Note: the PDK is modified. The flow below ran on ASAP7 with modified .lib files, in which the cells' delays, pin capacitances and power were randomly rescaled. The results are therefore not those of the original ASAP7. The other PDK files (.lef, .gds, wire RC) are unchanged.

$ cat config.mk
export PLATFORM = asap7
export DESIGN_NAME = data_ctrl
export DESIGN_NICKNAME = d
export VERILOG_FILES = /design/src/rtl/data_ctrl.sv
export SDC_FILE = /design/constraint.sdc
export NUM_CORES = 1
export LEC_CHECK = 0
export BUFFER_PORTS_ARGS = -buffer_cell BUFx4_ASAP7_75t_R
export CAP_MARGIN = 20
export CORE_MARGIN = 1.2
export CORE_UTILIZATION = 30
export CORNER = TC
export DETAILED_ROUTE_END_ITERATION = 10
export GPL_TIMING_DRIVEN = 0
export PLACE_DENSITY = 0.51
export SYNTH_ARGS = -nofsm -noshare
export SYNTH_HDL_FRONTEND = slang
export SYNTH_SLANG_ARGS = --single-unit
export TC_NLDM_LIB_FILES = /design/modified/asap7sc7p5t_AO_RVT_TT_nldm_211120.lib /design/modified/asap7sc7p5t_INVBUF_RVT_TT_nldm_220122.lib /design/modified/asap7sc7p5t_OA_RVT_TT_nldm_211120.lib /design/modified/asap7sc7p5t_SIMPLE_RVT_TT_nldm_211120.lib /design/modified/asap7sc7p5t_SEQ_RVT_TT_nldm_220123.lib
$ cat constraint.sdc
# times in ps, capacitances in fF
create_clock -name clk_in -period 520 [get_ports clk_in]
set_input_delay 26 -clock clk_in [delete_from_list [all_inputs] [get_ports clk_in]]
set_output_delay 26 -clock clk_in [all_outputs]
set_load 0.5 [all_outputs]
$ cat src/rtl/data_ctrl.sv
// data_ctrl: byte-serial memory controller between the reorder buffer (stores)
// and the load buffer (loads). One pending slot per requestor; stores win when
// both are pending. Stores write one byte per cycle; loads issue one address
// per cycle and capture returned bytes one cycle later, then extend the result.
module data_ctrl (
   input  logic        clk_in,
   input  logic        rst_in,
   input  logic        rdy_in,
   input  logic        rob_rst_in,
   input  logic        rob_datactrl_en_in,
   input  logic [31:0] rob_datactrl_addr_in,
   input  logic [2:0]  rob_datactrl_width_in,
   input  logic [31:0] rob_datactrl_data_in,
   output logic        datactrl_rob_en_out,
   input  logic        lbuffer_datactrl_en_in,
   input  logic [31:0] lbuffer_datactrl_addr_in,
   input  logic [2:0]  lbuffer_datactrl_width_in,
   input  logic        lbuffer_datactrl_signed_in,
   output logic        datactrl_lbuffer_en_out,
   output logic [31:0] datactrl_lbuffer_data_out,
   input  logic [7:0]  mem_din,
   output logic [7:0]  mem_dout,
   output logic [31:0] mem_a,
   output logic        mem_wr
);

   typedef enum logic [2:0] {IDLE, STORE, LOAD, DONE_S, DONE_L} state_t;

   state_t      state;
   logic [1:0]  cnt;          // byte index of the memory cycle in progress
   logic [1:0]  cnt_inc;

   // pending request slots
   logic        st_pend;
   logic [31:0] st_addr;
   logic [31:0] st_data;
   logic [2:0]  st_width;
   logic        ld_pend;
   logic [31:0] ld_addr;
   logic [2:0]  ld_width;
   logic        ld_sgn;

   // operation currently owning the memory port
   logic [31:0] op_addr;
   logic [31:0] op_data;
   logic [1:0]  op_last;      // index of final byte (n-1)
   logic [2:0]  op_width;
   logic        op_signed;

   // load capture: mem_din holds byte cap_idx whenever ld_cap is set
   logic        ld_cap;
   logic        ld_tail;      // all addresses issued, waiting for last byte
   logic [1:0]  cap_idx;
   logic [31:0] ld_buf;
   logic [31:0] ld_merge;

   logic        wr_q;
   logic        rob_en_q;
   logic        lb_en_q;
   logic        launch;

   function automatic logic width_ok(input logic [2:0] w);
      return (w == 3'b001) || (w == 3'b010) || (w == 3'b100);
   endfunction

   function automatic logic [1:0] last_idx(input logic [2:0] w);
      case (w)
         3'b001:  return 2'd0;
         3'b010:  return 2'd1;
         default: return 2'd3;
      endcase
   endfunction

   function automatic logic [31:0] extend(input logic [31:0] v, input logic [2:0] w,
                                          input logic s);
      case (w)
         3'b001:  return {{24{s & v[7]}}, v[7:0]};
         3'b010:  return {{16{s & v[15]}}, v[15:0]};
         default: return v;
      endcase
   endfunction

   // next byte index and the load word with the byte on mem_din folded in
   always_comb begin
      cnt_inc = cnt + 2'd1;
      ld_merge = ld_buf;
      ld_merge[{cap_idx, 3'b000} +: 8] = mem_din;
   end

   // states in which the port is free for the next operation (a flush frees an active load)
   always_comb begin
      launch = (state == IDLE) || (state == DONE_S) || (state == DONE_L) ||
               ((state == LOAD) && rob_rst_in);
   end

   // main FSM, slots and registered memory/response outputs
   always_ff @(posedge clk_in or negedge rst_in) begin
      if (!rst_in) begin
         state     <= IDLE;
         cnt       <= 2'd0;
         st_pend   <= 1'b0;
         st_addr   <= '0;
         st_data   <= '0;
         st_width  <= '0;
         ld_pend   <= 1'b0;
         ld_addr   <= '0;
         ld_width  <= '0;
         ld_sgn    <= 1'b0;
         op_addr   <= '0;
         op_data   <= '0;
         op_last   <= 2'd0;
         op_width  <= '0;
         op_signed <= 1'b0;
         ld_cap    <= 1'b0;
         ld_tail   <= 1'b0;
         cap_idx   <= 2'd0;
         ld_buf    <= '0;
         wr_q      <= 1'b0;
         rob_en_q  <= 1'b0;
         lb_en_q   <= 1'b0;
         mem_a     <= '0;
         mem_dout  <= '0;
         datactrl_lbuffer_data_out <= '0;
      end else if (rdy_in) begin
         rob_en_q <= 1'b0;
         lb_en_q  <= 1'b0;

         case (state)
            STORE: begin
               if (cnt == op_last) begin
                  state    <= DONE_S;
                  wr_q     <= 1'b0;
                  rob_en_q <= 1'b1;
               end else begin
                  cnt      <= cnt_inc;
                  mem_a    <= op_addr + {30'd0, cnt_inc};
                  mem_dout <= op_data[{cnt_inc, 3'b000} +: 8];
               end
            end
            LOAD: begin
               if (!rob_rst_in) begin
                  if (ld_cap) ld_buf <= ld_merge;
                  if (ld_tail) begin
                     state   <= DONE_L;
                     lb_en_q <= 1'b1;
                     ld_cap  <= 1'b0;
                     ld_tail <= 1'b0;
                     datactrl_lbuffer_data_out <= extend(ld_merge, op_width, op_signed);
                  end else begin
                     ld_cap  <= 1'b1;
                     cap_idx <= cnt;
                     if (cnt == op_last) begin
                        ld_tail <= 1'b1;
                     end else begin
                        cnt   <= cnt_inc;
                        mem_a <= op_addr + {30'd0, cnt_inc};
                     end
                  end
               end
            end
            default: ;
         endcase

         if (launch) begin
            cnt     <= 2'd0;
            ld_cap  <= 1'b0;
            ld_tail <= 1'b0;
            if (st_pend) begin
               state    <= STORE;
               st_pend  <= 1'b0;
               op_addr  <= st_addr;
               op_data  <= st_data;
               op_last  <= last_idx(st_width);
               op_width <= st_width;
               wr_q     <= 1'b1;
               mem_a    <= st_addr;
               mem_dout <= st_data[7:0];
            end else if (ld_pend && !rob_rst_in) begin
               state     <= LOAD;
               ld_pend   <= 1'b0;
               op_addr   <= ld_addr;
               op_last   <= last_idx(ld_width);
               op_width  <= ld_width;
               op_signed <= ld_sgn;
               ld_buf    <= '0;
               wr_q      <= 1'b0;
               mem_a     <= ld_addr;
            end else begin
               state <= IDLE;
               wr_q  <= 1'b0;
            end
         end

         // a flush kills any queued load, including one arriving this cycle
         if (rob_rst_in) ld_pend <= 1'b0;

         if (rob_datactrl_en_in && width_ok(rob_datactrl_width_in)) begin
            st_pend  <= 1'b1;
            st_addr  <= rob_datactrl_addr_in;
            st_data  <= rob_datactrl_data_in;
            st_width <= rob_datactrl_width_in;
         end

         if (lbuffer_datactrl_en_in && width_ok(lbuffer_datactrl_width_in) && !rob_rst_in) begin
            ld_pend  <= 1'b1;
            ld_addr  <= lbuffer_datactrl_addr_in;
            ld_width <= lbuffer_datactrl_width_in;
            ld_sgn   <= lbuffer_datactrl_signed_in;
         end
      end
   end

   // a stalled cycle never writes and never counts as a completion pulse
   always_comb begin
      mem_wr                  = wr_q & rdy_in;
      datactrl_rob_en_out     = rob_en_q & rdy_in;
      datactrl_lbuffer_en_out = lb_en_q & rdy_in;
   end

endmodule

$ cat asap7_excerpts/config.mk
# Excerpt of asap7/config.mk
# A value set with ?= is a default, which the design's own settings replace.
export DONT_USE_CELLS          = *x1p*_ASAP7* *xp*_ASAP7*
export DONT_USE_CELLS          += SDF* ICG*
export MIN_ROUTING_LAYER       ?= M2
export MIN_CLK_ROUTING_LAYER   ?= M4
export MAX_ROUTING_LAYER       ?= M7
$ cat asap7_excerpts/tech.lef
# Excerpt of asap7/lef/asap7_tech_1x_201209.lef
LAYER M1
  TYPE ROUTING ;
  DIRECTION VERTICAL ;
  PITCH 0.036 ;
  WIDTH 0.018 ;
END M1
LAYER M2
  TYPE ROUTING ;
  DIRECTION HORIZONTAL ;
  WIDTH 0.018 ;
  PITCH 0.045 0.036 ;
END M2
LAYER M3
  TYPE ROUTING ;
  DIRECTION VERTICAL ;
  PITCH 0.036 ;
  WIDTH 0.018 ;
END M3
LAYER M4
  TYPE ROUTING ;
  DIRECTION HORIZONTAL ;
  PITCH 0.048 ;
  WIDTH 0.024 ;
END M4
LAYER M5
  TYPE ROUTING ;
  DIRECTION VERTICAL ;
  PITCH 0.048 ;
  WIDTH 0.024 ;
END M5
LAYER M6
  TYPE ROUTING ;
  DIRECTION HORIZONTAL ;
  PITCH 0.064 ;
  WIDTH 0.032 ;
END M6
LAYER M7
  TYPE ROUTING ;
  DIRECTION VERTICAL ;
  PITCH 0.064 ;
  WIDTH 0.032 ;
  TYPE ROUTING ;
  DIRECTION VERTICAL ;
END M7
# Excerpt of asap7/lef/asap7sc7p5t_28_R_1x_220121a.lef
SITE asap7sc7p5t
  CLASS CORE ;
  SIZE 0.054 BY 0.270 ;
END asap7sc7p5t
$ cat asap7_excerpts/setRC.tcl
# Excerpt of asap7/setRC.tcl
# kohm/um and fF/um, for estimates until the routed wires are extracted.
set_layer_rc -layer M2 -resistance 4.62311E-02 -capacitance 1.84542E-01
set_layer_rc -layer M3 -resistance 3.63251E-02 -capacitance 1.53955E-01
set_layer_rc -layer M4 -resistance 2.03083E-02 -capacitance 1.89434E-01
set_layer_rc -layer M5 -resistance 1.93005E-02 -capacitance 1.71593E-01
set_layer_rc -layer M6 -resistance 1.18619E-02 -capacitance 1.76146E-01
set_layer_rc -layer M7 -resistance 1.25311E-02 -capacitance 1.47030E-01
set_wire_rc -signal -resistance 3.23151E-02 -capacitance 1.73323E-01
set_wire_rc -clock -resistance 5.13971E-02 -capacitance 1.44549E-01
$ cat asap7_excerpts/modified/cells.lib
/* Modified .lib (not the original ASAP7 values) */
/* An excerpt, not the whole library; the values are the modified ones that the flow read. Cells:
   for some kinds of gate, the type with the most instances after synthesis of run 1. It also covers
   part of the worst setup path after layout of run 1. Some of that path's arcs have their delay
   table, with only the index points near the path's slews and loads. Where several tables fit an
   arc's edges, the slowest sets its delay; tables that set no delay on this path are left out.
   Further tables are examples, with their first few index points only. Units and nominal
   conditions, the same in each file, are given once. Everything else is left out. */
/* /design/modified/asap7sc7p5t_AO_RVT_TT_nldm_211120.lib (modified) */
library (asap7sc7p5t_AO_RVT_TT_nldm_211120) {
  delay_model : table_lookup;
  capacitive_load_unit (1,ff);
  leakage_power_unit : "1pW";
  time_unit : "1ps";
  voltage_unit : "1V";
  nom_voltage : 0.7;
  lu_table_template (delay_template_7x7_x1) {
    variable_1 : input_net_transition;
    variable_2 : total_output_net_capacitance;
  }
  power_lut_template (power_template_7x7_x1) {
    variable_1 : input_transition_time;
    variable_2 : total_output_net_capacitance;
  }
  cell (AO21x1_ASAP7_75t_R) {
    area : 0.08748;
    leakage_power () {
      value : 90.9998;
    }
    pin (Y) {
      direction : output;
      function : "(A1 * A2) + (B)";
      max_capacitance : 46.08;
      internal_power () {
        related_pin : "B";
        when : "(!A1 * !A2)";
        rise_power (power_template_7x7_x1) {
          index_1 ("5, 10, 20");
          index_2 ("0.72, 1.44, 2.88");
          values ( \
            "0.0950077, 0.0988184, 0.101938", \
            "0.0910973, 0.0946928, 0.0979273", \
            "0.0872658, 0.0902961, 0.0943779" \
          );
        }
      }
    }
    pin (A1) {
      direction : input;
      capacitance : 0.633868;
    }
    pin (A2) {
      direction : input;
      capacitance : 0.649823;
    }
    pin (B) {
      direction : input;
      capacitance : 0.65064;
    }
  }
  cell (AO221x1_ASAP7_75t_R) {
    area : 0.1458;
    pin (Y) {
      direction : output;
      function : "(A1 * A2) + (B1 * B2) + (C)";
      max_capacitance : 46.08;
      timing () {
        related_pin : "B1";
        timing_sense : positive_unate;
        timing_type : combinational;
        when : "(A1 * !A2 * B2 * !C)";
        cell_rise (delay_template_7x7_x1) {
          index_1 ("5, 10, 20");
          index_2 ("0.72, 1.44");
          values ( \
            "20.7445, 24.1214", \
            "22.031, 25.4016", \
            "24.8995, 28.2571" \
          );
        }
      }
    }
    pin (A1) {
      direction : input;
      capacitance : 0.537977;
    }
    pin (A2) {
      direction : input;
      capacitance : 0.498871;
    }
    pin (B1) {
      direction : input;
      capacitance : 0.590333;
    }
    pin (B2) {
      direction : input;
      capacitance : 0.552848;
    }
    pin (C) {
      direction : input;
      capacitance : 0.54909;
    }
  }
}
/* /design/modified/asap7sc7p5t_INVBUF_RVT_TT_nldm_220122.lib (modified) */
library (asap7sc7p5t_INVBUF_RVT_TT_nldm_211120) {
  lu_table_template (delay_template_7x7_x1) {
    variable_1 : input_net_transition;
    variable_2 : total_output_net_capacitance;
  }
  cell (BUFx2_ASAP7_75t_R) {
    area : 0.0729;
    leakage_power () {
      value : 124.148;
    }
    pin (Y) {
      direction : output;
      function : "A";
      max_capacitance : 92.16;
      timing () {
        related_pin : "A";
        timing_sense : positive_unate;
        timing_type : combinational;
        cell_fall (delay_template_7x7_x1) {
          index_1 ("20, 40");
          index_2 ("2.88, 5.76, 11.52");
          values ( \
            "19.8461, 23.6915, 30.9292", \
            "24.732, 28.6422, 35.8333" \
          );
        }
      }
    }
    pin (A) {
      direction : input;
      capacitance : 0.438109;
    }
  }
  cell (BUFx6f_ASAP7_75t_R) {
    area : 0.1458;
    pin (Y) {
      direction : output;
      function : "A";
      max_capacitance : 184.32;
      timing () {
        related_pin : "A";
        timing_sense : positive_unate;
        timing_type : combinational;
        cell_fall (delay_template_7x7_x1) {
          index_1 ("10, 20");
          index_2 ("5.76, 11.52");
          values ( \
            "14.7528, 17.5407", \
            "17.3744, 20.1626" \
          );
        }
      }
    }
    pin (A) {
      direction : input;
      capacitance : 0.986353;
    }
  }
  cell (INVx1_ASAP7_75t_R) {
    area : 0.04374;
    leakage_power () {
      value : 38.3691;
    }
    pin (Y) {
      direction : output;
      function : "!A";
      max_capacitance : 46.08;
      timing () {
        related_pin : "A";
        timing_sense : negative_unate;
        timing_type : combinational;
        cell_rise (delay_template_7x7_x1) {
          index_1 ("5, 10, 20");
          index_2 ("0.72, 1.44, 2.88");
          values ( \
            "4.97315, 7.0857, 11.2144", \
            "6.26354, 8.36345, 12.4653", \
            "8.3471, 10.9934, 15.2385" \
          );
        }
      }
    }
    pin (A) {
      direction : input;
      capacitance : 0.564134;
    }
  }
}
/* /design/modified/asap7sc7p5t_OA_RVT_TT_nldm_211120.lib (modified) */
library (asap7sc7p5t_OA_RVT_TT_nldm_211120) {
  lu_table_template (delay_template_7x7_x1) {
    variable_1 : input_net_transition;
    variable_2 : total_output_net_capacitance;
  }
  cell (OA211x2_ASAP7_75t_R) {
    area : 0.11664;
    leakage_power () {
      value : 112.497;
    }
    pin (Y) {
      direction : output;
      function : "(A1 * B * C) + (A2 * B * C)";
      max_capacitance : 92.16;
      timing () {
        related_pin : "A1";
        timing_sense : positive_unate;
        timing_type : combinational;
        cell_rise (delay_template_7x7_x1) {
          index_1 ("5, 10, 20");
          index_2 ("1.44, 2.88, 5.76");
          values ( \
            "21.3603, 24.7597, 30.4354", \
            "22.5044, 25.9081, 31.577", \
            "25.0175, 28.4088, 34.061" \
          );
        }
      }
    }
    pin (A1) {
      direction : input;
      capacitance : 0.502735;
    }
    pin (A2) {
      direction : input;
      capacitance : 0.532415;
    }
    pin (B) {
      direction : input;
      capacitance : 0.405626;
    }
    pin (C) {
      direction : input;
      capacitance : 0.416588;
    }
  }
}
/* /design/modified/asap7sc7p5t_SIMPLE_RVT_TT_nldm_211120.lib (modified) */
library (asap7sc7p5t_SIMPLE_RVT_TT_nldm_211120) {
  lu_table_template (delay_template_7x7_x1) {
    variable_1 : input_net_transition;
    variable_2 : total_output_net_capacitance;
  }
  power_lut_template (power_template_7x7_x1) {
    variable_1 : input_transition_time;
    variable_2 : total_output_net_capacitance;
  }
  cell (AND2x2_ASAP7_75t_R) {
    area : 0.08748;
    leakage_power () {
      value : 134.807;
    }
    pin (Y) {
      direction : output;
      function : "(A * B)";
      max_capacitance : 92.16;
      timing () {
        related_pin : "A";
        timing_sense : positive_unate;
        timing_type : combinational;
        cell_rise (delay_template_7x7_x1) {
          index_1 ("5, 10, 20");
          index_2 ("1.44, 2.88, 5.76");
          values ( \
            "19.6216, 23.2398, 29.5261", \
            "20.8447, 24.452, 30.7625", \
            "23.1758, 26.7769, 33.0713" \
          );
        }
      }
    }
    pin (A) {
      direction : input;
      capacitance : 0.507492;
    }
    pin (B) {
      direction : input;
      capacitance : 0.552638;
    }
  }
  cell (FAx1_ASAP7_75t_R) {
    area : 0.20412;
    leakage_power () {
      value : 165.507;
    }
    pin (CON) {
      direction : output;
      function : "(!A * !B) + (!A * !CI) + (!B * !CI)";
      max_capacitance : 46.08;
      timing () {
        related_pin : "B";
        timing_sense : negative_unate;
        timing_type : combinational;
        when : "(A * !CI)";
        cell_fall (delay_template_7x7_x1) {
          index_1 ("10, 20");
          index_2 ("2.88, 5.76");
          values ( \
            "27.7775, 43.1004", \
            "30.8738, 46.2455" \
          );
        }
      }
    }
    pin (SN) {
      direction : output;
      function : "(A * B * !CI) + (A * !B * CI) + (!A * B * CI) + (!A * !B * !CI)";
      max_capacitance : 46.08;
    }
    pin (A) {
      direction : input;
      capacitance : 1.75388;
    }
    pin (B) {
      direction : input;
      capacitance : 1.91684;
    }
    pin (CI) {
      direction : input;
      capacitance : 1.43468;
    }
  }
  cell (NAND2x1_ASAP7_75t_R) {
    area : 0.08748;
    leakage_power () {
      value : 77.5502;
    }
    pin (Y) {
      direction : output;
      function : "(!A) + (!B)";
      max_capacitance : 46.08;
      timing () {
        related_pin : "A";
        timing_sense : negative_unate;
        timing_type : combinational;
        cell_rise (delay_template_7x7_x1) {
          index_1 ("5, 10");
          index_2 ("0.72, 1.44, 2.88");
          values ( \
            "8.19791, 10.5396, 15.107", \
            "9.55307, 11.9717, 16.5238" \
          );
        }
      }
    }
    pin (A) {
      direction : input;
      capacitance : 0.752539;
    }
    pin (B) {
      direction : input;
      capacitance : 0.752652;
    }
  }
  cell (NOR2x1_ASAP7_75t_R) {
    area : 0.08748;
    leakage_power () {
      value : 80.4215;
    }
    pin (Y) {
      direction : output;
      function : "(!A * !B)";
      max_capacitance : 46.08;
      timing () {
        related_pin : "A";
        timing_sense : negative_unate;
        timing_type : combinational;
        cell_rise (delay_template_7x7_x1) {
          index_1 ("5, 10, 20");
          index_2 ("0.72, 1.44");
          values ( \
            "7.50189, 9.76969", \
            "8.71725, 11.003", \
            "10.6469, 13.1903" \
          );
        }
      }
      internal_power () {
        related_pin : "B";
        rise_power (power_template_7x7_x1) {
          index_1 ("5, 10");
          index_2 ("0.72, 1.44, 2.88");
          values ( \
            "0.255451, 0.260457, 0.264055", \
            "0.247352, 0.255055, 0.257192" \
          );
        }
      }
    }
    pin (A) {
      direction : input;
      capacitance : 0.801088;
    }
    pin (B) {
      direction : input;
      capacitance : 0.813744;
    }
  }
  cell (OR3x1_ASAP7_75t_R) {
    area : 0.08748;
    leakage_power () {
      value : 93.8472;
    }
    pin (Y) {
      direction : output;
      function : "(A) + (B) + (C)";
      max_capacitance : 46.08;
    }
    pin (A) {
      direction : input;
      capacitance : 0.609254;
    }
    pin (B) {
      direction : input;
      capacitance : 0.569654;
    }
    pin (C) {
      direction : input;
      capacitance : 0.569948;
    }
  }
  cell (OR4x1_ASAP7_75t_R) {
    area : 0.10206;
    pin (Y) {
      direction : output;
      function : "(A) + (B) + (C) + (D)";
      max_capacitance : 46.08;
      timing () {
        related_pin : "D";
        timing_sense : positive_unate;
        timing_type : combinational;
        cell_fall (delay_template_7x7_x1) {
          index_1 ("5, 10, 20, 40");
          index_2 ("1.44, 2.88, 5.76");
          values ( \
            "25.2618, 29.3531, 36.2032", \
            "25.8805, 29.9712, 36.8237", \
            "27.0494, 31.1397, 37.9878", \
            "29.1576, 33.2272, 40.0731" \
          );
        }
      }
    }
    pin (A) {
      direction : input;
      capacitance : 0.61406;
    }
    pin (B) {
      direction : input;
      capacitance : 0.568411;
    }
    pin (C) {
      direction : input;
      capacitance : 0.56421;
    }
    pin (D) {
      direction : input;
      capacitance : 0.584249;
    }
  }
  cell (TIEHIx1_ASAP7_75t_R) {
    area : 0.04374;
    leakage_power () {
      value : 0.648856;
    }
    pin (H) {
      direction : output;
      function : "1";
    }
  }
  cell (XNOR2x2_ASAP7_75t_R) {
    area : 0.16038;
    leakage_power () {
      value : 253.095;
    }
    pin (Y) {
      direction : output;
      function : "(A * B) + (!A * !B)";
      max_capacitance : 92.16;
    }
    pin (A) {
      direction : input;
      capacitance : 1.10883;
    }
    pin (B) {
      direction : input;
      capacitance : 1.072;
    }
  }
  cell (XOR2x2_ASAP7_75t_R) {
    area : 0.16038;
    pin (Y) {
      direction : output;
      function : "(A * !B) + (!A * B)";
      max_capacitance : 92.16;
      timing () {
        related_pin : "B";
        timing_sense : negative_unate;
        timing_type : combinational;
        when : "A";
        cell_rise (delay_template_7x7_x1) {
          index_1 ("20, 40, 80");
          index_2 ("1.44, 2.88");
          values ( \
            "35.475, 39.0377", \
            "40.9988, 44.6233", \
            "48.8815, 52.4422" \
          );
        }
      }
    }
    pin (A) {
      direction : input;
      capacitance : 1.04975;
    }
    pin (B) {
      direction : input;
      capacitance : 1.10812;
    }
  }
}
/* /design/modified/asap7sc7p5t_SEQ_RVT_TT_nldm_220123.lib (modified) */
library (asap7sc7p5t_SEQ_RVT_TT_nldm_220123) {
  lu_table_template (delay_template_7x7) {
    variable_1 : input_net_transition;
    variable_2 : total_output_net_capacitance;
  }
  power_lut_template (passive_power_template_7x1) {
    variable_1 : input_transition_time;
  }
  cell (DFFASRHQNx1_ASAP7_75t_R) {
    area : 0.37908;
    leakage_power () {
      value : 164.476;
    }
    pin (QN) {
      direction : output;
      function : "IQN";
      max_capacitance : 46.08;
      timing () {
        related_pin : "CLK";
        timing_sense : non_unate;
        timing_type : rising_edge;
        cell_fall (delay_template_7x7) {
          index_1 ("5, 10, 20");
          index_2 ("0.72, 1.44, 2.88, 5.76");
          values ( \
            "51.7931, 57.5517, 66.5439, 79.8388", \
            "53.4875, 59.2593, 68.2559, 81.5508", \
            "56.8113, 62.5847, 71.5831, 84.8803" \
          );
        }
      }
    }
    pin (CLK) {
      direction : input;
      capacitance : 0.467528;
      internal_power () {
        when : "(!D * !RESETN * !SETN * !QN)";
        rise_power (passive_power_template_7x1) {
          index_1 ("5, 10");
          values ( \
            "0.339108, 0.335417" \
          );
        }
      }
    }
    pin (D) {
      direction : input;
      capacitance : 0.567296;
    }
    pin (RESETN) {
      direction : input;
      capacitance : 0.747188;
    }
    pin (SETN) {
      direction : input;
      capacitance : 1.09024;
    }
    ff (IQN,IQNN) {
      clear : "!SETN";
      clocked_on : "CLK";
      next_state : "!D";
      preset : "!RESETN";
    }
  }
}
Results with the modified .lib:
=== Yosys cells after proc, flatten, opt, wreduce, memory -nomap -nowiden ===
Index checks and enable logic that the tools add are counted.

* Output and inout port bits: 75
* Bits in registers: 291
* Input port bits: 117
* Word-level logic and storage cells: 160

* Shifts and indexed selects: 3
* Reduce and logical (&&, ||, !) cells: 35
* Bitwise operators: 8
* Eq/ne operators: 23
* Mux-type cells: 63
* Add/subtract/negate cells: 3

{| class="wikitable"
|+ Operators with widths
! cell !! count
|-
| $mux W32 || 14
|-
| $pmux W32 S2 || 2
|-
| $add A32 B2 Y32 || 1
|-
| $bwmux W32 || 1
|-
| $mux W8 || 4
|-
| $shift A8 B7 Y32 const A || 1
|-
| $shiftx A32 B6 Y8 || 1
|-
| $shiftx A8 B7 Y32 || 1
|-
| $mux W1 || 24
|-
| $eq A3 B2 Y1 const B || 7
|-
| $reduce_and A4 Y1 || 5
|-
| $eq A3 B1 Y1 const B || 6
|-
| $mux W3 || 6
|-
| $mux W2 || 8
|-
| $ne A3 B3 Y1 const B || 4
|-
| $pmux W2 S2 || 3
|-
| $reduce_and A3 Y1 || 4
|-
| $reduce_bool A2 Y1 || 5
|-
| $eq A3 B3 Y1 const B || 3
|-
| $reduce_bool A3 Y1 || 3
|-
| $logic_or A1 B1 Y1 || 7
|-
| $neg A5 Y7 || 1
|-
| $pmux W3 S2 || 1
|-
| $reduce_and A2 Y1 || 3
|-
| 10 further kinds || 20
|}

=== Logic depth before layout (Yosys ltp) ===
Gate-level depths: netlist of run 1.

* Word-level depth: 9
* Mapped depth: 11
* Depth with buffers taken out: 9

=== Worst setup path after synthesis of run 1 ===
No wires, ideal clock.

* Kind: flip-flop to flip-flop
* From: reg cnt[0]
* To: reg mem_a[21]
* Library setup time: 19.9 ps
* Required time: 500.1 ps
* Data arrival time: 382.4 ps
* Slack: 117.7 ps
* Stages on the path, launching flop included: 12
* Clock period less this slack: 402.3 ps
* Path through: DFFASRHQNx1 BUFx2 BUFx2 XOR2x2 FAx1 OR5x1 OR5x1 BUFx6f OR4x1 OR5x1 XOR2x2 AO221x1

* Longest elaborated chain between the ends: 9
* Elaborated cells on any way between the ends: 10

{| class="wikitable"
|+ Ends and longest elaborated chain
! what !! RTL line !! RTL
|-
| start, declared || 30 || <nowiki>logic [1:0] cnt;</nowiki>
|-
| start signal, assigned || 135 || <nowiki>cnt <= cnt_inc;</nowiki>
|-
| start signal, assigned || 155 || <nowiki>cnt <= cnt_inc;</nowiki>
|-
| $add A2 B1 Y2 || 85 || <nowiki>cnt_inc = cnt + 2'd1;</nowiki>
|-
| $add A32 B2 Y32 || 136, 156 ||
|-
| $mux W32 (*) || 130, 152 ||
|-
| $mux W32 || 143 || <nowiki>if (ld_tail) begin</nowiki>
|-
| $mux W32 || 141 || <nowiki>if (!rob_rst_in) begin</nowiki>
|-
| $pmux W32 S2 (*) || 128 || <nowiki>case (state)</nowiki>
|-
| $mux W32 || 178 || <nowiki>end else if (ld_pend && !rob_rst_in) begin</nowiki>
|-
| $mux W32 || 168 || <nowiki>if (st_pend) begin</nowiki>
|-
| $mux W32 (*) || 164 || <nowiki>if (launch) begin</nowiki>
|-
| end signal, assigned || 136 || <nowiki>mem_a <= op_addr + {30'd0, cnt_inc};</nowiki>
|-
| end signal, assigned || 176 || <nowiki>mem_a <= st_addr;</nowiki>
|-
| end signal, assigned || 187 || <nowiki>mem_a <= ld_addr;</nowiki>
|-
| end, declared || 23 || <nowiki>output logic [31:0] mem_a,</nowiki>
|}

Every way passes the cells marked *; elsewhere a longest branch is shown, timed or not.
A chain may end at the register's enable or synchronous reset.

=== Final worst setup path of run 1 ===
Same ends and word-level chain as after synthesis.

=== The excerpt's cells in the synthesized netlist of run 1 ===
{| class="wikitable"
|+ Instances and area
! cell !! count !! area of all instances (um^2)
|-
| DFFASRHQNx1 || 291 || 110.312
|-
| AO21x1 || 203 || 17.758
|-
| NOR2x1 || 157 || 13.734
|-
| INVx1 || 141 || 6.167
|-
| NAND2x1 || 111 || 9.710
|-
| BUFx2 || 100 || 7.290
|-
| AND2x2 || 81 || 7.086
|-
| OA211x2 || 69 || 8.048
|-
| OR3x1 || 30 || 2.624
|-
| OR4x1 || 14 || 1.429
|-
| XNOR2x2 || 12 || 1.925
|-
| AO221x1 || 11 || 1.604
|-
| XOR2x2 || 10 || 1.604
|-
| FAx1 || 1 || 0.204
|-
| BUFx6f || 1 || 0.146
|-
| TIEHIx1 || 1 || 0.044
|-
| types not in the excerpt (15) || 230 || 26.696
|-
| all cells || 1463 || 216.382
|}

=== Cell delays on the worst setup path of the routed design of run 1 ===
Extracted parasitics: loads include the wires, and delays are computed at the effective capacitance, not at the whole load.

* Kind: flip-flop to flip-flop
* Clock arrival at the launching flip-flop: 61.8 ps

{| class="wikitable"
|+ Arc by arc
! cell !! arc !! edges !! wire delay to the input (ps) !! input transition (ps) !! load (fF) !! cell delay (ps)
|-
| DFFASRHQNx1 || CLK->QN || rise->fall || 0.0 || 11.3 || 2.55 || 66.5
|-
| BUFx2 || A->Y || fall->fall || 0.3 || 36.1 || 9.65 || 31.3
|-
| BUFx2 || A->Y || fall->fall || 0.5 || 30.3 || 8.26 || 28.7
|-
| XOR2x2 || B->Y || fall->rise || 0.2 || 25.8 || 2.21 || 38.9
|-
| FAx1 || B->CON || rise->fall || 0.2 || 15.3 || 3.55 || 32.9
|-
| OR5x1 || E->Y || fall->fall || 0.5 || 53.1 || 5.00 || 45.4
|-
| OR5x1 || E->Y || fall->fall || 0.8 || 30.4 || 2.27 || 36.2
|-
| BUFx6f || A->Y || fall->fall || 0.5 || 17.9 || 9.22 || 18.2
|-
| OR4x1 || D->Y || fall->fall || 0.6 || 12.1 || 1.70 || 26.8
|-
| OR5x1 || E->Y || fall->fall || 0.2 || 13.3 || 2.92 || 36.5
|-
| XOR2x2 || B->Y || fall->rise || 0.3 || 20.4 || 0.77 || 33.9
|-
| AO221x1 || B1->Y || rise->rise || 0.1 || 9.6 || 0.60 || 21.4
|}

* Data arrival time: 482.6 ps
* Required time: 564.2 ps
* Slack: 81.6 ps

Results with the modified .lib:
==> results_dict.tcl, run 1 <==
set metrics [dict create \
    synth-seq-cells 291 \
    pwr-share-comb_pct 42.8 \
    synth.top_cell.area_share_pct 51.0 \
    avgRoutedWirePerCell_um 2.38 \
    diodes 0 \
    ant_nets 0 \
    cts-buffers-inserted 21 \
    report.power.total_mw 3.80 \
    finalHoldWorstSlack_ps 4.77 \
    grt_max_degree 84 \
    die_height_um 29.3 \
    outcome "completed" \
    ys_warn_count 1 \
    path_clk_slew_ps 12 \
    ir_drop_mv 5.22 \
    slowest_stage "DFFASRHQNx1" \
    syn-cell-area_um2 216 \
    finalHoldViolCount 0 \
    cap_violations 0 \
    seqPwrFrac_pct 38.3 \
    setup_viol_count_final 0 \
    yosys.area.top_type "DFFASRHQNx1" \
    finalMaxSlewViolations 0 \
    die_area_um2 856 \
    start_util_pct 30.5 \
    dr_total_vias 16345 \
    skew_ps 6.96 \
    port_buffers 190 \
    grt_overflow 0 \
    grt_first_pass_wirelength_um 8830 \
    hold_path.class "input pin to flip-flop" \
    p_sw_share_pct 30.9 \
    crit_type "flip-flop to flip-flop" \
    num_rows 98 \
    p_per_area_nw_per_um2 13500 \
    ys_seq_area_share_pct 51.0 \
    timing.fmax_ghz 2.28 \
    cts_root_buf "BUFx8" \
    drc 0 \
    yosys.cell_types.count 31 \
    clkPwrFrac_pct 18.9 \
    finalCritPeriodShare_pct 84.3 \
    drtIter0Drc 387 \
    crit_top_cell "OR5x1" \
    cp-start-kind "flip-flop" \
    clock_sinks 291 \
    required_ps 564 \
    internal_power_mw 2.63 \
    vias_per_cell 6.70 \
    place_ws_ps 83.7 \
    grt_pass1_vias 15019 \
    core_area_um2 709 \
    relSlewSlack_pct 18.2 \
    drive_above_1_share_pct 36.0 \
    htree_levels 1 \
    clock_latency_ps 64 \
    tightest_slew_ps 262 \
    finalWorstSetupSlack_ps 81.6 \
    drtPass1Iterations 4 \
    gp_routability_congestion 0.550 \
    cts_setup_buffers 0 \
    wl_um 5810 \
    grt_use_total_pct 8.05 \
    clock_tree.buffer_depth 3 \
    path_cells "BUFx2 -> BUFx2 -> XOR2x2 -> FAx1 -> OR5x1 -> OR5x1 -> BUFx6f -> OR4x1 -> OR5x1 -> XOR2x2 -> AO221x1" \
    die_w_um 29.3 \
    io-pin-count 192 \
    fin_nets 2299 \
    synthTopCellsByArea "DFFASRHQNx1 (51%), AO21x1 (8.2%), NOR2x1 (6.3%), NAND2x1 (4.5%), OA211x2 (3.7%)" \
    power_leakage_nw 155 \
    period_minus_slack_ps 438 \
    synth.avg_cell_area_um2 0.148 \
    rsz0062_at_grt "false" \
    p_sw_mw 1.17 \
    crit_path_end_kind "flip-flop" \
    post_cts_resized 0 \
    synth_cells 1463 \
    max_stage_delay_ps 66 \
    syn_to_final_growth_pct 29.9 \
    cts_tree "built" \
    worst-path-max-fanout 10 \
    fin_tns_setup_ps 0 \
    hpwlAfterDp_um 4360 \
    critical_path_arrival_ps 483 \
]
## logic make-up after synthesis
logic type / Yosys count / synth area share, %
flip-flops: 291 / 51.0
AND/OR/NAND/NOR: 422 / 17.3
other: 1 / 0.0202
buffers and inverters: 244 / 6.37
adder cells (fa/ha/maj): 1 / 0.0943
AO/OA/AOI/OAI: 482 / 23.6
XOR/XNOR: 22 / 1.63
## through the flow
stage	std cells	area, um2	util (%)
3_5_place_dp	2192	257	36.2
5_1_grt	2441	281	39.7
6_report	2441	281	39.7
3_3_place_gp	2189	256	36.1
2_1_floorplan	1753	229	-
4_1_cts	2441	281	39.7
## critical path, delay by kind of cell, from the launching register on
| kind | cells | cell delay (ps) |
|---|---|---|
| and+or+nand+nor | 4 | 145 |
| buffers and inverters | 3 | 78 |
| DFF | 1 | 66 |
| AOI/OAI and AO/OA | 1 | 21 |
| adders and majority gates | 1 | 33 |
| xor gates and xnor gates | 2 | 73 |
## timing repair
action | in CTS | in global routing
hold endpoints to repair | 204 | 0
endpoints found under the setup margin | 0 | 0
hold buffers | 212 | 0
## synthesized netlist by cell type
master	instances
OR4x1	14
NOR2x1	157
OAI21x1	16
AND3x1	14
OR3x1	30
AOI21x1	60
AOI211x1	2
OR2x2	6
BUFx2	100
AO32x1	13
AO221x1	11
AND2x2	81
NAND2x1	111
OA21x2	66
AOI221x1	2
AOI22x1	27
OR5x1	5
BUFx3	2
TIEHIx1	1
XNOR2x2	12
AND4x1	3
XOR2x2	10
OA211x2	69
FAx1	1
AND5x2	1
OAI22x1	5
AO21x1	203
BUFx6f	1
INVx1	141
AO22x1	8
DFFASRHQNx1	291
## final timing paths
check / slack, ps / depth (start not counted) / startpoint / end
max: 82 / 11 / cnt[0] / mem_a[21]
min: 5 / 4 / rob_datactrl_width_in[0] / st_width[1]
max reg2reg: 82 / 11 / cnt[0] / mem_a[21]
min reg2reg: 55 / 1 / datactrl_lbuffer_data_out[24] / datactrl_lbuffer_data_out[24]
max in group asynchronous: 343 / 7 / rst_in / datactrl_lbuffer_data_out[31]
min in group asynchronous: 14 / 6 / rst_in / ld_addr[8]
## final cells by class
| cell class | instances | area (um2) |
|---|---|---|
| Fill cell | 3579 | 428 |
| Timing Repair Buffer | 405 | 36.0 |
| Clock inverter | 9 | 0.744 |
| Inverter | 141 | 6.17 |
| Tie cell | 291 | 12.7 |
| Clock buffer | 28 | 8.15 |
| Buffer | 103 | 7.61 |
| Tap cell | 246 | 7.17 |
| Sequential cell | 291 | 110 |
| Multi-Input combinational cell | 927 | 92.2 |
## layout by cell type (no fill, tap or decap), drive strengths merged, types with 5 or more instances in the layout
| master | Yosys | routed |
|---|---|---|
| BUF | 103 | 536 |
| DFFASRHQN | 291 | 291 |
| TIEHI | 1 | 291 |
| AO21 | 203 | 203 |
| NOR2 | 157 | 157 |
| INV | 141 | 150 |
| NAND2 | 111 | 111 |
| AND2 | 81 | 81 |
| OA211 | 69 | 69 |
| OA21 | 66 | 66 |
| AOI21 | 60 | 60 |
| OR3 | 30 | 30 |
| AOI22 | 27 | 27 |
| OAI21 | 16 | 16 |
| OR4 | 14 | 14 |
| AND3 | 14 | 14 |
| AO32 | 13 | 13 |
| XNOR2 | 12 | 12 |
| AO221 | 11 | 11 |
| XOR2 | 10 | 10 |
| AO22 | 8 | 8 |
| OR2 | 6 | 6 |
| OR5 | 5 | 5 |
| OAI22 | 5 | 5 |
## per-layer routing
metal,part of all wire [%],vias up,global-route usage (%),wire (um)
M7,0,-,0,0
M6,0,0,0,0
M5,2.4,0,1.45,142
M4,6.6,134,1.40,385
M3,47,768,15.6,2730
M2,44,9403,21.0,2560
M1,-,6040,-,-
## sequential cells by signal, indices dropped and copies added, names as in the netlist, 8 cells and up
| signal | flops |
|---|---|
| datactrl_lbuffer_data_out | 32 |
| ld_addr | 32 |
| ld_buf | 32 |
| mem_a | 32 |
| mem_dout | 8 |
| op_addr | 32 |
| op_data | 32 |
| st_addr | 32 |
| st_data | 32 |
## power by group through the flow
stage	Sequential [mW]	Combinational, mW	Clock [mW]
2_1_floorplan	1.44	1.20	0
3_3_place_gp	1.47	1.59	0
3_5_place_dp	1.47	1.60	0
4_1_cts	1.46	1.64	0.728
5_1_grt	1.47	1.71	0.748
6_report	1.45	1.63	0.718
Power figures use the tool's default switching activity.
==> run 2, diff against run 1 <==
==> constraint.sdc (replaced) <==
# times in ps, capacitances in fF
create_clock -name clk_in -period 450 [get_ports clk_in]
set_input_delay 22.5 -clock clk_in [delete_from_list [all_inputs] [get_ports clk_in]]
set_output_delay 22.5 -clock clk_in [all_outputs]
set_load 0.5 [all_outputs]
Results with the modified .lib:
==> results_dict.tcl, run 2 (same netlist as run 1, synthesis figures left out) <==
set metrics [dict create \
    place_area_um2 257 \
    cp-start-kind "flip-flop" \
    finalHoldViolCount 0 \
    io-pin-count 192 \
    avgRoutedWirePerCell_um 2.35 \
    cts_root_buf "BUFx8" \
    drtPass1Iterations 4 \
    cts_tree "built" \
    period_minus_slack_ps 432 \
    worst-path-max-fanout 10 \
    fin_tns_setup_ps 0 \
    clock_sinks 291 \
    htree_levels 1 \
    crit_top_cell "OR5x1" \
    seqPwrFrac_pct 38.0 \
    num_rows 98 \
    critPathTopFamily "simple AND/OR/NAND/NOR gates" \
    clock_tree.buffer_depth 3 \
    final_common_cell "BUFx2" \
    internal_power_mw 3.06 \
    report.power.total_mw 4.42 \
    path_buf_inv 3 \
    timing.fmax_ghz 2.32 \
    die_height_um 29.3 \
    slowest_stage "DFFASRHQNx1" \
    p_per_area_nw_per_um2 15600 \
    drtIter0Drc 347 \
    cap_violations 0 \
    rsz0062_at_grt "false" \
    p_sw_share_pct 30.8 \
    finalCritPeriodShare_pct 96.0 \
    fin_nets 2331 \
    wl_um 5820 \
    core_area_um2 709 \
    grt_overflow 0 \
    vias_per_cell 6.67 \
    drc 0 \
    r2r_cells 11 \
    r2r_slack_ps 18 \
    ant_nets 0 \
    power_leakage_nw 157 \
    diodes 0 \
    outcome "completed" \
    required_ps 494 \
    crit_type "flip-flop to flip-flop" \
    dr_total_vias 16497 \
    path_cells "BUFx2 -> BUFx2 -> XOR2x2 -> FAx1 -> OR5x1 -> OR5x1 -> BUFx6f -> OR4x1 -> OR5x1 -> XOR2x2 -> AO221x1" \
    grt_max_degree 84 \
    hpwlAfterDp_um 4360 \
    gp_routability_congestion 0.550 \
    hold_depth 4 \
    timing.rr.end "mem_a[21]" \
    hold_path.class "input pin to flip-flop" \
    worst-path-stages 11 \
    clkPwrFrac_pct 18.8 \
    hp-start "lbuffer_datactrl_addr_in[11]" \
    skew_ps 6.96 \
    setup_viol_count_final 0 \
    finalMaxSlewViolations 0 \
    pwr-share-comb_pct 43.2 \
    r2r-start "cnt[0]" \
    critical_path_arrival_ps 476 \
    die_w_um 29.3 \
    die_area_um2 856 \
    max_stage_delay_ps 66 \
    grt_first_pass_wirelength_um 8870 \
    drive_above_1_share_pct 36.9 \
    cts-buffers-inserted 21 \
    crit_path_end_kind "flip-flop" \
    p_sw_mw 1.36 \
    tightest_slew_ps 264 \
    start_util_pct 30.5 \
    post_cts_resized 0 \
    path_clk_slew_ps 11 \
    finalHoldWorstSlack_ps 3.33 \
    syn_to_final_growth_pct 31.0 \
    port_buffers 190 \
    grt_pass1_vias 15204 \
    mostFrequentLayoutCells "BUFx2 (342), DFFASRHQNx1 (291), TIEHIx1 (291), AO21x1 (203), BUFx4 (190)" \
    grt_use_total_pct 8.09 \
    whs_endpoint "ld_addr[11]" \
    relSlewSlack_pct 17.6 \
    clock_latency_ps 64 \
    ir_drop_mv 6.06 \
    finalInstanceArea_um2 283 \
]
## run 2: cell count changes in the layout (fill, tap and decap cells not counted), sizes merged
cell / previous run / this run
BUF: 536 / 568
## run 2: worst register-to-register path: cells and delay by family, from the launching register on
family / cells / stage delay [ps]
DFF: 1 / 66
xor gates and xnor gates: 2 / 72
AOI/OAI and AO/OA: 1 / 21
buffers and inverters: 3 / 79
adders and majority gates: 1 / 29
and+or+nand+nor: 4 / 146
## run 2: power by group through the flow
stage                     logic, mW  clock network [mW]  registers (mW)
final                          1.91               0.829            1.68
after global routing           2.01               0.864            1.70
after CTS                      1.91               0.841            1.68
after detailed placement       1.85                   0            1.70
after global placement         1.83                   0            1.70
after floorplan                1.39                   0            1.66
## run 2: how the worst max path moves through the flow
stage | from | endpoint
global placement | cnt[0] | mem_a[21]
floorplan | cnt[0] | mem_a[21]
CTS | cnt[0] | mem_a[21]
global route | cnt[0] | mem_a[21]
detailed placement | cnt[0] | mem_a[21]
finish | cnt[0] | mem_a[21]
## run 2: metrics by stage
step | worst slack (ps) | cells | utilization [%]
2_1_floorplan | 47.7 | 1753 | -
3_3_place_gp | 13.0 | 2189 | 36.1
3_5_place_dp | 13.7 | 2192 | 36.2
4_1_cts | 9.87 | 2466 | 39.9
5_1_grt | 3.37 | 2473 | 40.0
6_report | 18.1 | 2473 | 40.0
## run 2: final cells by class
type / count / area [um2]
Multi-Input combinational cell: 927 / 92.2
Clock buffer: 28 / 8.15
Tap cell: 246 / 7.17
Sequential cell: 291 / 110
Timing Repair Buffer: 437 / 38.3
Tie cell: 291 / 12.7
Buffer: 103 / 7.61
Inverter: 141 / 6.17
Clock inverter: 9 / 0.744
Fill cell: 3594 / 425
## run 2: layer usage
metal	global-route usage, %	vias to the layer above	routed length (um)
M1	-	6104	-
M2	21.0	9493	2560
M3	15.8	766	2740
M4	1.39	134	378
M5	1.45	0	145
M6	0	0	0
M7	0	-	0
## run 2: what timing repair did
action,4_1_cts,5_1_grt
endpoints found under the setup margin,0,1
hold buffers,237,5
setup buffers,0,2
hold endpoints to repair,244,5
